File: config.mk
export PLATFORM = ihp-sg13g2
export DESIGN_NAME = rdft_sliding_bin_flat
export DESIGN_NICKNAME = d
export VERILOG_FILES = /design/src/rtl/rdft_sliding_bin_if.sv /design/src/rtl/rdft_sliding_bin.sv /design/src/flat_wrapper.sv
export SDC_FILE = /design/constraint.sdc
export NUM_CORES = 2
export LEC_CHECK = 0
export ABC_AREA = 1
export BUFFER_PORTS_ARGS = -buffer_cell sg13g2_buf_2
export CAP_MARGIN = 25
export CORE_MARGIN = 25
export CORE_UTILIZATION = 60
export DETAILED_ROUTE_END_ITERATION = 6
export PLACE_DENSITY_LB_ADDON = 0.25
export SYNTH_ARGS = -nofsm -noshare
export SYNTH_HDL_FRONTEND = slang
export SYNTH_SLANG_ARGS = --single-unit
File: constraint.sdc
create_clock -name clk -period 10.16 [get_ports clk]
set_input_delay 1.524 -clock clk [delete_from_list [all_inputs] [get_ports clk]]
set_output_delay 1.524 -clock clk [all_outputs]
set_load 0.01 [all_outputs]
File: src/rtl/rdft_sliding_bin_if.sv
`timescale 1ns/1ps
`default_nettype none
// ============================================================================
//  Module   : rdft_sliding_bin_if
//  Purpose  : Sample/twiddle stream in, complex bin value and status out, for
//             the sliding-DFT bin stage.
//  Revision : 1.0  initial release
// ============================================================================
interface rdft_sliding_bin_if #(
   parameter int BITS = 16,
   parameter int N    = 8,
   parameter int TW   = 16
);
   localparam int AW = BITS + $clog2(N) + 1;

   logic                   in_valid;
   logic signed [BITS-1:0] in;
   logic signed [BITS-1:0] j_in;
   logic signed [TW-1:0]   tw_re;
   logic signed [TW-1:0]   tw_im;
   logic                   out_valid;
   logic signed [AW-1:0]   out;
   logic signed [AW-1:0]   j_out;
   logic                   primed;
   logic                   ovf;

   // Sample source side
   modport master (
      output in_valid, in, j_in, tw_re, tw_im,
      input  out_valid, out, j_out, primed, ovf
   );

   // DFT stage side
   modport slave (
      input  in_valid, in, j_in, tw_re, tw_im,
      output out_valid, out, j_out, primed, ovf
   );
endinterface
`default_nettype wire

File: src/rtl/rdft_sliding_bin.sv
`timescale 1ns/1ps
`default_nettype none
// ============================================================================
//  Module   : rdft_sliding_bin
//  Purpose  : Sliding-DFT single-bin stage. Per accepted sample computes
//             S(n) = (S(n-1) + x(n) - x(n-N)) * W with round half-up and
//             saturation; primed/ovf status; synchronous flush.
//  Revision : 1.0  initial release
// ============================================================================
module rdft_sliding_bin #(
   parameter int BITS = 16,
   parameter int N    = 8,
   parameter int TW   = 16
) (
   input logic               clk,
   input logic               rst_n,
   input logic               clear,
   rdft_sliding_bin_if.slave bus
);
   localparam int AW  = BITS + $clog2(N) + 1;
   localparam int PW  = $clog2(N);
   // Product width with headroom: |s| < 2^AW, |tw| <= 2^(TW-1), sum of two products
   localparam int PRW = AW + TW + 2;

   localparam logic [PW:0]            C_FULL = (PW+1)'(N);
   localparam logic signed [PRW-1:0] C_HALF = {{(PRW-TW+2){1'b0}}, 1'b1, {(TW-3){1'b0}}};
   localparam logic signed [PRW-1:0] C_MAX  = {{(PRW-AW+1){1'b0}}, {(AW-1){1'b1}}};
   localparam logic signed [PRW-1:0] C_MIN  = {{(PRW-AW+1){1'b1}}, {(AW-1){1'b0}}};

   // Registered state
   logic [PW-1:0]        wr_ptr_q, wr_ptr_d;
   logic [PW:0]          fill_q, fill_d;
   logic signed [AW-1:0] acc_re_q, acc_re_d;
   logic signed [AW-1:0] acc_im_q, acc_im_d;
   logic                 out_valid_q, out_valid_d;
   logic                 primed_q, primed_d;
   logic                 ovf_q, ovf_d;

   // Delay line storage (never reset: contents are gated by fill)
   logic signed [BITS-1:0] line_re_q [N];
   logic signed [BITS-1:0] line_im_q [N];

   // Datapath
   logic                   accept;
   logic signed [BITS-1:0] old_re, old_im;
   logic signed [BITS:0]   d_re, d_im;
   logic signed [AW:0]     s_re, s_im;
   logic signed [PRW-1:0]  sx_re, sx_im, twx_re, twx_im;
   logic signed [PRW-1:0]  p_re, p_im;
   logic signed [PRW-1:0]  r_re, r_im;
   logic                   sat_re, sat_im;
   logic signed [AW-1:0]   res_re, res_im;

   // Bin arithmetic for the sample currently presented
   always_comb begin
      accept = bus.in_valid & ~clear;
      old_re = (fill_q == C_FULL) ? line_re_q[wr_ptr_q] : '0;
      old_im = (fill_q == C_FULL) ? line_im_q[wr_ptr_q] : '0;
      d_re   = {bus.in[BITS-1], bus.in}     - {old_re[BITS-1], old_re};
      d_im   = {bus.j_in[BITS-1], bus.j_in} - {old_im[BITS-1], old_im};
      s_re   = {acc_re_q[AW-1], acc_re_q} + {{(AW-BITS){d_re[BITS]}}, d_re};
      s_im   = {acc_im_q[AW-1], acc_im_q} + {{(AW-BITS){d_im[BITS]}}, d_im};
      sx_re  = {{(PRW-AW-1){s_re[AW]}}, s_re};
      sx_im  = {{(PRW-AW-1){s_im[AW]}}, s_im};
      twx_re = {{(PRW-TW){bus.tw_re[TW-1]}}, bus.tw_re};
      twx_im = {{(PRW-TW){bus.tw_im[TW-1]}}, bus.tw_im};
      p_re   = sx_re * twx_re - sx_im * twx_im;
      p_im   = sx_re * twx_im + sx_im * twx_re;
      r_re   = (p_re + C_HALF) >>> (TW-2);
      r_im   = (p_im + C_HALF) >>> (TW-2);
      sat_re = (r_re > C_MAX) || (r_re < C_MIN);
      sat_im = (r_im > C_MAX) || (r_im < C_MIN);
      res_re = (r_re > C_MAX) ? C_MAX[AW-1:0] : (r_re < C_MIN) ? C_MIN[AW-1:0] : r_re[AW-1:0];
      res_im = (r_im > C_MAX) ? C_MAX[AW-1:0] : (r_im < C_MIN) ? C_MIN[AW-1:0] : r_im[AW-1:0];
   end

   // Next-state: flush wins over a coincident sample, idle holds everything
   always_comb begin
      wr_ptr_d    = wr_ptr_q;
      fill_d      = fill_q;
      acc_re_d    = acc_re_q;
      acc_im_d    = acc_im_q;
      primed_d    = primed_q;
      ovf_d       = ovf_q;
      out_valid_d = 1'b0;
      if (clear) begin
         wr_ptr_d = '0;
         fill_d   = '0;
         acc_re_d = '0;
         acc_im_d = '0;
         primed_d = 1'b0;
         ovf_d    = 1'b0;
      end else if (bus.in_valid) begin
         wr_ptr_d    = wr_ptr_q + 1'b1;
         fill_d      = (fill_q == C_FULL) ? fill_q : fill_q + 1'b1;
         primed_d    = (fill_d == C_FULL);
         acc_re_d    = res_re;
         acc_im_d    = res_im;
         ovf_d       = ovf_q | sat_re | sat_im;
         out_valid_d = 1'b1;
      end
   end

   // State registers, asynchronously cleared
   always_ff @(posedge clk or negedge rst_n) begin
      if (!rst_n) begin
         wr_ptr_q    <= '0;
         fill_q      <= '0;
         acc_re_q    <= '0;
         acc_im_q    <= '0;
         out_valid_q <= 1'b0;
         primed_q    <= 1'b0;
         ovf_q       <= 1'b0;
      end else begin
         wr_ptr_q    <= wr_ptr_d;
         fill_q      <= fill_d;
         acc_re_q    <= acc_re_d;
         acc_im_q    <= acc_im_d;
         out_valid_q <= out_valid_d;
         primed_q    <= primed_d;
         ovf_q       <= ovf_d;
      end
   end

   // Delay line write: the entry just read as x(n-N) is replaced by x(n)
   always_ff @(posedge clk) begin
      if (accept) begin
         line_re_q[wr_ptr_q] <= bus.in;
         line_im_q[wr_ptr_q] <= bus.j_in;
      end
   end

   // The outputs are the accumulator itself, so they hold between strobes
   assign bus.out       = acc_re_q;
   assign bus.j_out     = acc_im_q;
   assign bus.out_valid = out_valid_q;
   assign bus.primed    = primed_q;
   assign bus.ovf       = ovf_q;

endmodule
`default_nettype wire

File: src/flat_wrapper.sv
// flat-port wrapper written by rule: the top's interface ports become plain ports
module rdft_sliding_bin_flat 
#(
   parameter int BITS = 16,
   parameter int N    = 8,
   parameter int TW   = 16
)
  (clk, rst_n, clear, bus_in_valid, bus_in, bus_j_in, bus_tw_re, bus_tw_im, bus_out_valid, bus_out, bus_j_out, bus_primed, bus_ovf);
  rdft_sliding_bin_if #(.BITS(BITS), .N(N), .TW(TW)) bus_i ();
  input logic clk;
  input logic rst_n;
  input logic clear;
  input wire logic [$bits(bus_i.in_valid)-1:0] bus_in_valid;
  input wire logic [$bits(bus_i.in)-1:0] bus_in;
  input wire logic [$bits(bus_i.j_in)-1:0] bus_j_in;
  input wire logic [$bits(bus_i.tw_re)-1:0] bus_tw_re;
  input wire logic [$bits(bus_i.tw_im)-1:0] bus_tw_im;
  output wire logic [$bits(bus_i.out_valid)-1:0] bus_out_valid;
  output wire logic [$bits(bus_i.out)-1:0] bus_out;
  output wire logic [$bits(bus_i.j_out)-1:0] bus_j_out;
  output wire logic [$bits(bus_i.primed)-1:0] bus_primed;
  output wire logic [$bits(bus_i.ovf)-1:0] bus_ovf;
  assign bus_i.in_valid = bus_in_valid;
  assign bus_i.in = bus_in;
  assign bus_i.j_in = bus_j_in;
  assign bus_i.tw_re = bus_tw_re;
  assign bus_i.tw_im = bus_tw_im;
  assign bus_out_valid = bus_i.out_valid;
  assign bus_out = bus_i.out;
  assign bus_j_out = bus_i.j_out;
  assign bus_primed = bus_i.primed;
  assign bus_ovf = bus_i.ovf;
  rdft_sliding_bin #(.BITS(BITS), .N(N), .TW(TW)) u_core (.clk(clk), .rst_n(rst_n), .clear(clear), .bus(bus_i));
endmodule
# Word-level counts from Yosys, hierarchy flattened
# Memories as Yosys holds them, arrays and structs flattened.
# Index checks and enable logic that the tools add are counted.
# word_totals
register_bits,50
mem_bits_rw,256
in_bits,68
out_inout_bits,43
elab_cells,59
memories,2
# classes
addsub,10
n_mul,4
n_lt_le_gt_ge,4
eq_ne,2
mux,23
n_bitwise,4
n_reduce_logical,3
# memory_table
memory,words,width,read_ports,rd_clocked_by_memory_dff,write_ports,line,rtl
u_core.line_im_q,8,16,1,0,1,rdft_sliding_bin.sv:41,logic signed [BITS-1:0] line_im_q [N];
u_core.line_re_q,8,16,1,0,1,rdft_sliding_bin.sv:40,logic signed [BITS-1:0] line_re_q [N];
# ops
op,n
$mux W20,8
$mul A21 B16 Y37,4
$add A38 B15 Y38 const B,2
$gt A24 B20 Y1 const B,2
$lt A24 B20 Y1 const B,2
$add A20 B17 Y21,2
$add A38 B38 Y38,1
$sub A38 B38 Y38,1
$sub A16 B16 Y17,2
$mux W16,2
$mux W4,3
$eq A4 B4 Y1 const B,2
$mux W1,8
$mux W3,2
$add A4 B1 Y4 const B,1
$add A3 B1 Y3 const B,1
$logic_or A1 B1 Y1,2
$or A1 B1 Y1,2
$reduce_bool A2 Y1,1
$and A1 B1 Y1,1
$not A1 Y1,1

# Logic depth before layout (Yosys ltp)
# depth
word_depth,13
mapped_depth,100
depth_no_buf,89

# Worst setup path after synthesis
# Ideal clock, no wire load.
# synth_path
path_kind,input-to-reg
start,in bus_in[2]
end,reg u_core.acc_re_q[9] (netlist: u_core.bus.out[9])
setup_time_ps,118
arrival_time_ps,7233
required_time_ps,10042
setup_slack_ps,2809
cell_stages,77
n_path_buf,13
cell_sequence,buf_1 -> inv_1 -> nand2_2 -> nand2_1 -> nand2_2 -> nand2_1 -> inv_2 -> nor2_1 -> nor2_1 -> o21ai_1 -> nand3_1 -> buf_4 -> nand2_2 -> nand3_1 -> buf_4 -> nand2_2 -> nand3_1 -> buf_4 -> (+41 left out) -> nor2_2 -> nand2_2 -> nand2_2 -> nand2_2 -> nand2_2 -> nand3_1 -> buf_2 -> nand2_2 -> nand3_1 -> nand3_1 -> buf_8 -> nand2b_2 -> buf_8 -> buf_8 -> nand2_1 -> nand2_2 -> nand2_2 -> nand2_2
# synth_via
elab_chain_len,10
word_cells_on_any_way,11
cone_classes,add/sub (4); mul (1); order compare (2); mux (4)
# synth_rtl
element,line,rtl
start: declaration,flat_wrapper.sv:14,input wire logic [$bits(bus_i.in)-1:0] bus_in;
$sub A16 B16 Y17 *,rdft_sliding_bin.sv:59,"d_re = {bus.in[BITS-1], bus.in} - {old_re[BITS-1], old_re};"
$add A20 B17 Y21 *,rdft_sliding_bin.sv:61,"s_re = {acc_re_q[AW-1], acc_re_q} + {{(AW-BITS){d_re[BITS]}}, d_re};"
$mul A21 B16 Y37 *,rdft_sliding_bin.sv:67,p_re = sx_re * twx_re - sx_im * twx_im;
$sub A38 B38 Y38 *,rdft_sliding_bin.sv:67,
$add A38 B15 Y38 *,rdft_sliding_bin.sv:69,r_re = (p_re + C_HALF) >>> (TW-2);
$lt A24 B20 Y1,rdft_sliding_bin.sv:73,res_re = (r_re > C_MAX) ? C_MAX[AW-1:0] : (r_re < C_MIN) ? C_MIN[AW-1:0] : r_re[AW-1:0];
$mux W20,rdft_sliding_bin.sv:73,
$mux W20 *,rdft_sliding_bin.sv:73,
$mux W20 *,rdft_sliding_bin.sv:93,end else if (bus.in_valid) begin
$mux W20 *,rdft_sliding_bin.sv:86,if (clear) begin
end signal: assignment,rdft_sliding_bin.sv:117,acc_re_q <= acc_re_d;
end: declaration,rdft_sliding_bin.sv:33,"logic signed [AW-1:0] acc_re_q, acc_re_d;"
# Every way passes the cells marked *; elsewhere a longest branch is shown, timed or not. The select of a mux whose other input is x is not followed.
# A chain may end at the register's enable or synchronous reset.

# Worst setup path after layout
# layout_path
start,reg u_core.wr_ptr_q[1]
end,reg u_core.acc_im_q[1] (netlist: u_core.bus.j_out[1])
# layout_via
elab_chain_len,12
word_cells_on_any_way,18
cone_classes,add/sub (6); mul (2); order compare (2); mux (6); memory (2)
# layout_rtl
element,line,rtl
start: declaration,rdft_sliding_bin.sv:31,"logic [PW-1:0] wr_ptr_q, wr_ptr_d;"
start signal: assignment,rdft_sliding_bin.sv:115,wr_ptr_q <= wr_ptr_d;
"$mem_v2 Z8 W16, on equally long branches",n/a,
"$mux W16, on equally long branches","rdft_sliding_bin.sv:57, rdft_sliding_bin.sv:58",
"$sub A16 B16 Y17, on equally long branches","rdft_sliding_bin.sv:59, rdft_sliding_bin.sv:60",
"$add A20 B17 Y21, on equally long branches","rdft_sliding_bin.sv:61, rdft_sliding_bin.sv:62",
$mul A21 B16 Y37,rdft_sliding_bin.sv:68,p_im = sx_re * twx_im + sx_im * twx_re;
$add A38 B38 Y38 *,rdft_sliding_bin.sv:68,
$add A38 B15 Y38 *,rdft_sliding_bin.sv:70,r_im = (p_im + C_HALF) >>> (TW-2);
$lt A24 B20 Y1,rdft_sliding_bin.sv:74,res_im = (r_im > C_MAX) ? C_MAX[AW-1:0] : (r_im < C_MIN) ? C_MIN[AW-1:0] : r_im[AW-1:0];
$mux W20,rdft_sliding_bin.sv:74,
$mux W20 *,rdft_sliding_bin.sv:74,
$mux W20 *,rdft_sliding_bin.sv:93,
$mux W20 *,rdft_sliding_bin.sv:86,
end signal: assignment,rdft_sliding_bin.sv:118,acc_im_q <= acc_im_d;
end: declaration,rdft_sliding_bin.sv:34,"logic signed [AW-1:0] acc_im_q, acc_im_d;"
# Marked as above.

==> results.yml <==
clock_tree:
  htree_levels: 3
  path_clk_slew_ns: 0.03
  cts.sinks: 306
  tritoncts: "built"
  cts_buffers: 48
  postCtsHoldBufs: 0
  postCtsSetupBuffers: 0
  clock-root-buffer: "buf_16"
  postCtsResizedCells: 0
  clk_latency_ns: 0.27
  clockBufferDepth: 3
setup_path:
  start_kind: "flop"
  crit_path_end: "u_core.bus.j_out[1]"
  worstPathArrival_ns: 9.49
  required_ns: 10.30
  critPathKind: "reg2reg"
  path_common_cell: "nand2_2"
  r2r-end: "u_core.bus.j_out[1]"
  crit_slowest_cell: "nand3_1"
  endpoint_kind: "flop"
  path_max_fanout: 8
  worst_path_largest_cell_delay_ns: 0.41
  r2r-start: "u_core.wr_ptr_q[1]"
  r2r_setup_slack_ns: 0.81
  reg2regPathDepth: 72
  crit_path_start: "u_core.wr_ptr_q[1]"
placement:
  gp_congestion: 0.562
  place_area_mm2: 0.142
  dp_hpwl_um: 305000
  portBuffers: 110
die:
  io-pin-count: 111
  num_rows: 130
  die_area_mm2: 0.297
  die_h_um: 545
  tapCellCount: 0
  core_mm2: 0.243
  initial_utilization_pct: 60.5
  die_w_um: 545
job:
  cap_viol_max_count: 0
worst_hold_path:
  hold_class: "reg2reg"
drt:
  drtAntennaViolNets: 0
  wl_metal2_um: 164000
  wl_per_cell_um: 25.3
  drc: 0
  vias_per_cell: 6.07
  route.metal3.wl_um: 150000
  drt_wl_total_um: 353000
  first_pass_iters: 5
  vias: 84627
  first_iter_violations: 6348
  wl_metal4_um: 37600
timing:
  drv_slew: 0
  finalCritPeriodShare_pct: 92.0
  period_needed_ns: 9.35
  drv_fanout: 0
  skew_ns: 0.00690
  finalSetupTns_ns: 0
  rsz0062_at_grt: "false"
  relSlewSlack_pct: 69.8
  hold_viol: 0
  holdWs_ns: 0.288
  clock.fmax_mhz: 107
  tightest_slew_ns: 0.756
  setup_violations: 0
status:
  status: "complete, no violations"
layout:
  postLayoutCoreUtil_pct: 59.5
  nets: 14011
  area_growth_pct: -1.61
  drive_gt1_share_pct: 6.88
  final_area_mm2: 0.145
synthesis:
  syn_area_mm2: 0.147
  syn_inst: 13821
  yosysSeqAreaShare_pct: 10.2
  yosys-top-cells-area: "nand2_1 (13%), xor2_1 (13%), xnor2_1 (12%)"
  ys_ff_latch: 306
  avgSynthCellArea_um2: 10.6
  yosysWarningCount: 1
  synth_top_area_share_pct: 12.8
  synth_ff_type: "dfrbpq_1"
  yosysTopAreaCell: "nand2_1"
  ys_types: 39
global_routing:
  grt_pass1_vias: 77974
  grt_max_degree: 9
  grt_usage_pct: 14.8
  antenna_found_initial: 1
  grt_pass1_wl_um: 529000
  gr-total-overflow: 0
-- registers in the layout (all words and copies together), names as in the netlist --
| name | flops |
|---|---|
| u_core.bus.j_out | 20 |
| u_core.line_re_q | 128 |
| u_core.line_im_q | 128 |
| u_core.bus.primed | 1 |
| u_core.fill_q | 4 |
| u_core.bus.out_valid | 1 |
| u_core.wr_ptr_q | 3 |
| u_core.bus.ovf | 1 |
| u_core.bus.out | 20 |
-- metrics by stage --
stage                     setup WS (ns)  std cells
after floorplan                    2.81      14076
after global placement             1.03      13893
after detailed placement          0.823      13893
after CTS                         0.985      13943
after global routing            0.00435      13943
final                             0.813      13945
-- routing by layer --
metal   GRT usage (%)  share of wire [%]  up-vias
Metal1              -                  -    43130
Metal2           35.4                 47    37328
Metal3           23.2                 43     4092
Metal4           1.78                 11       77
Metal5         0.0636               0.28        -
-- area by class of cell --
cell class / count / area, um2
Multi-Input combinational cell: 11458 / 113000
Fill cell: 14346 / 98400
Sequential cell: 306 / 15000
Inverter: 1211 / 6950
Timing Repair Buffer: 662 / 5050
Clock buffer: 50 / 2270
Tie cell: 256 / 1860
Antenna cell: 2 / 10.9
-- cells by family (layout without fill, tap and decap cells) --
| family | Yosys count | count (layout) | synth area share (%) |
|---|---|---|---|
| simple gates | 7245 | 7245 | 40.7 |
| compound gates | 1719 | 1719 | 11.9 |
| flops | 306 | 306 | 10.2 |
| other cells | 1 | 258 | 0.00494 |
| xor+xnor | 2493 | 2493 | 24.6 |
| buf+inv | 2056 | 1923 | 12.6 |
| mux | 1 | 1 | 0.0123 |
-- Yosys cell counts, drive strengths merged, types with 356 or more instances --
cell and n:
a21o 356, and2 480, nand3 1078, o21ai 441
a21oi 766, nand2b 438, nand2 3097, inv 1211
xor2 1272, nor2 1697, buf 844, xnor2 1221
-- cells in the final DEF, fill, tap and decap left out, types with 356 or more instances in the layout --
cell type / n
a21o_1: 356
a21oi_1: 722
and2_1: 480
buf_1: 540
inv_1: 1142
nand2_1: 2588
nand2_2: 509
nand2b_1: 411
nand3_1: 1078
nor2_1: 1581
o21ai_1: 441
xnor2_1: 1221
xor2_1: 1272
-- how the worst min path moves through the flow --
stage	start	to	slack [ns]	cells after the start
after floorplan	u_core.line_im_q[1][1]	u_core.line_im_q[1][1]	0.27	2
after global routing	u_core.line_im_q[2][11]	u_core.line_im_q[2][11]	0.30	2
after detailed placement	u_core.line_re_q[4][2]	u_core.line_re_q[4][2]	0.28	2
after global placement	u_core.line_im_q[1][5]	u_core.line_im_q[1][5]	0.28	2
final	u_core.line_im_q[2][2]	u_core.line_im_q[2][2]	0.29	2
after CTS	u_core.line_re_q[4][2]	u_core.line_re_q[4][2]	0.29	2
-- critical path, delay by kind of cell (launching register included) --
family                    cells  cell delay (ns)
AOI/OAI and AO/OA             6             0.73
xor gates and xnor gates      8             1.57
buffers and inverters        10             1.81
DFF                           1             0.22
and+or+nand+nor              48             4.83
Power is not shown: default switching activity piles up to over one toggle a cycle in this logic, so the estimate is an artifact.
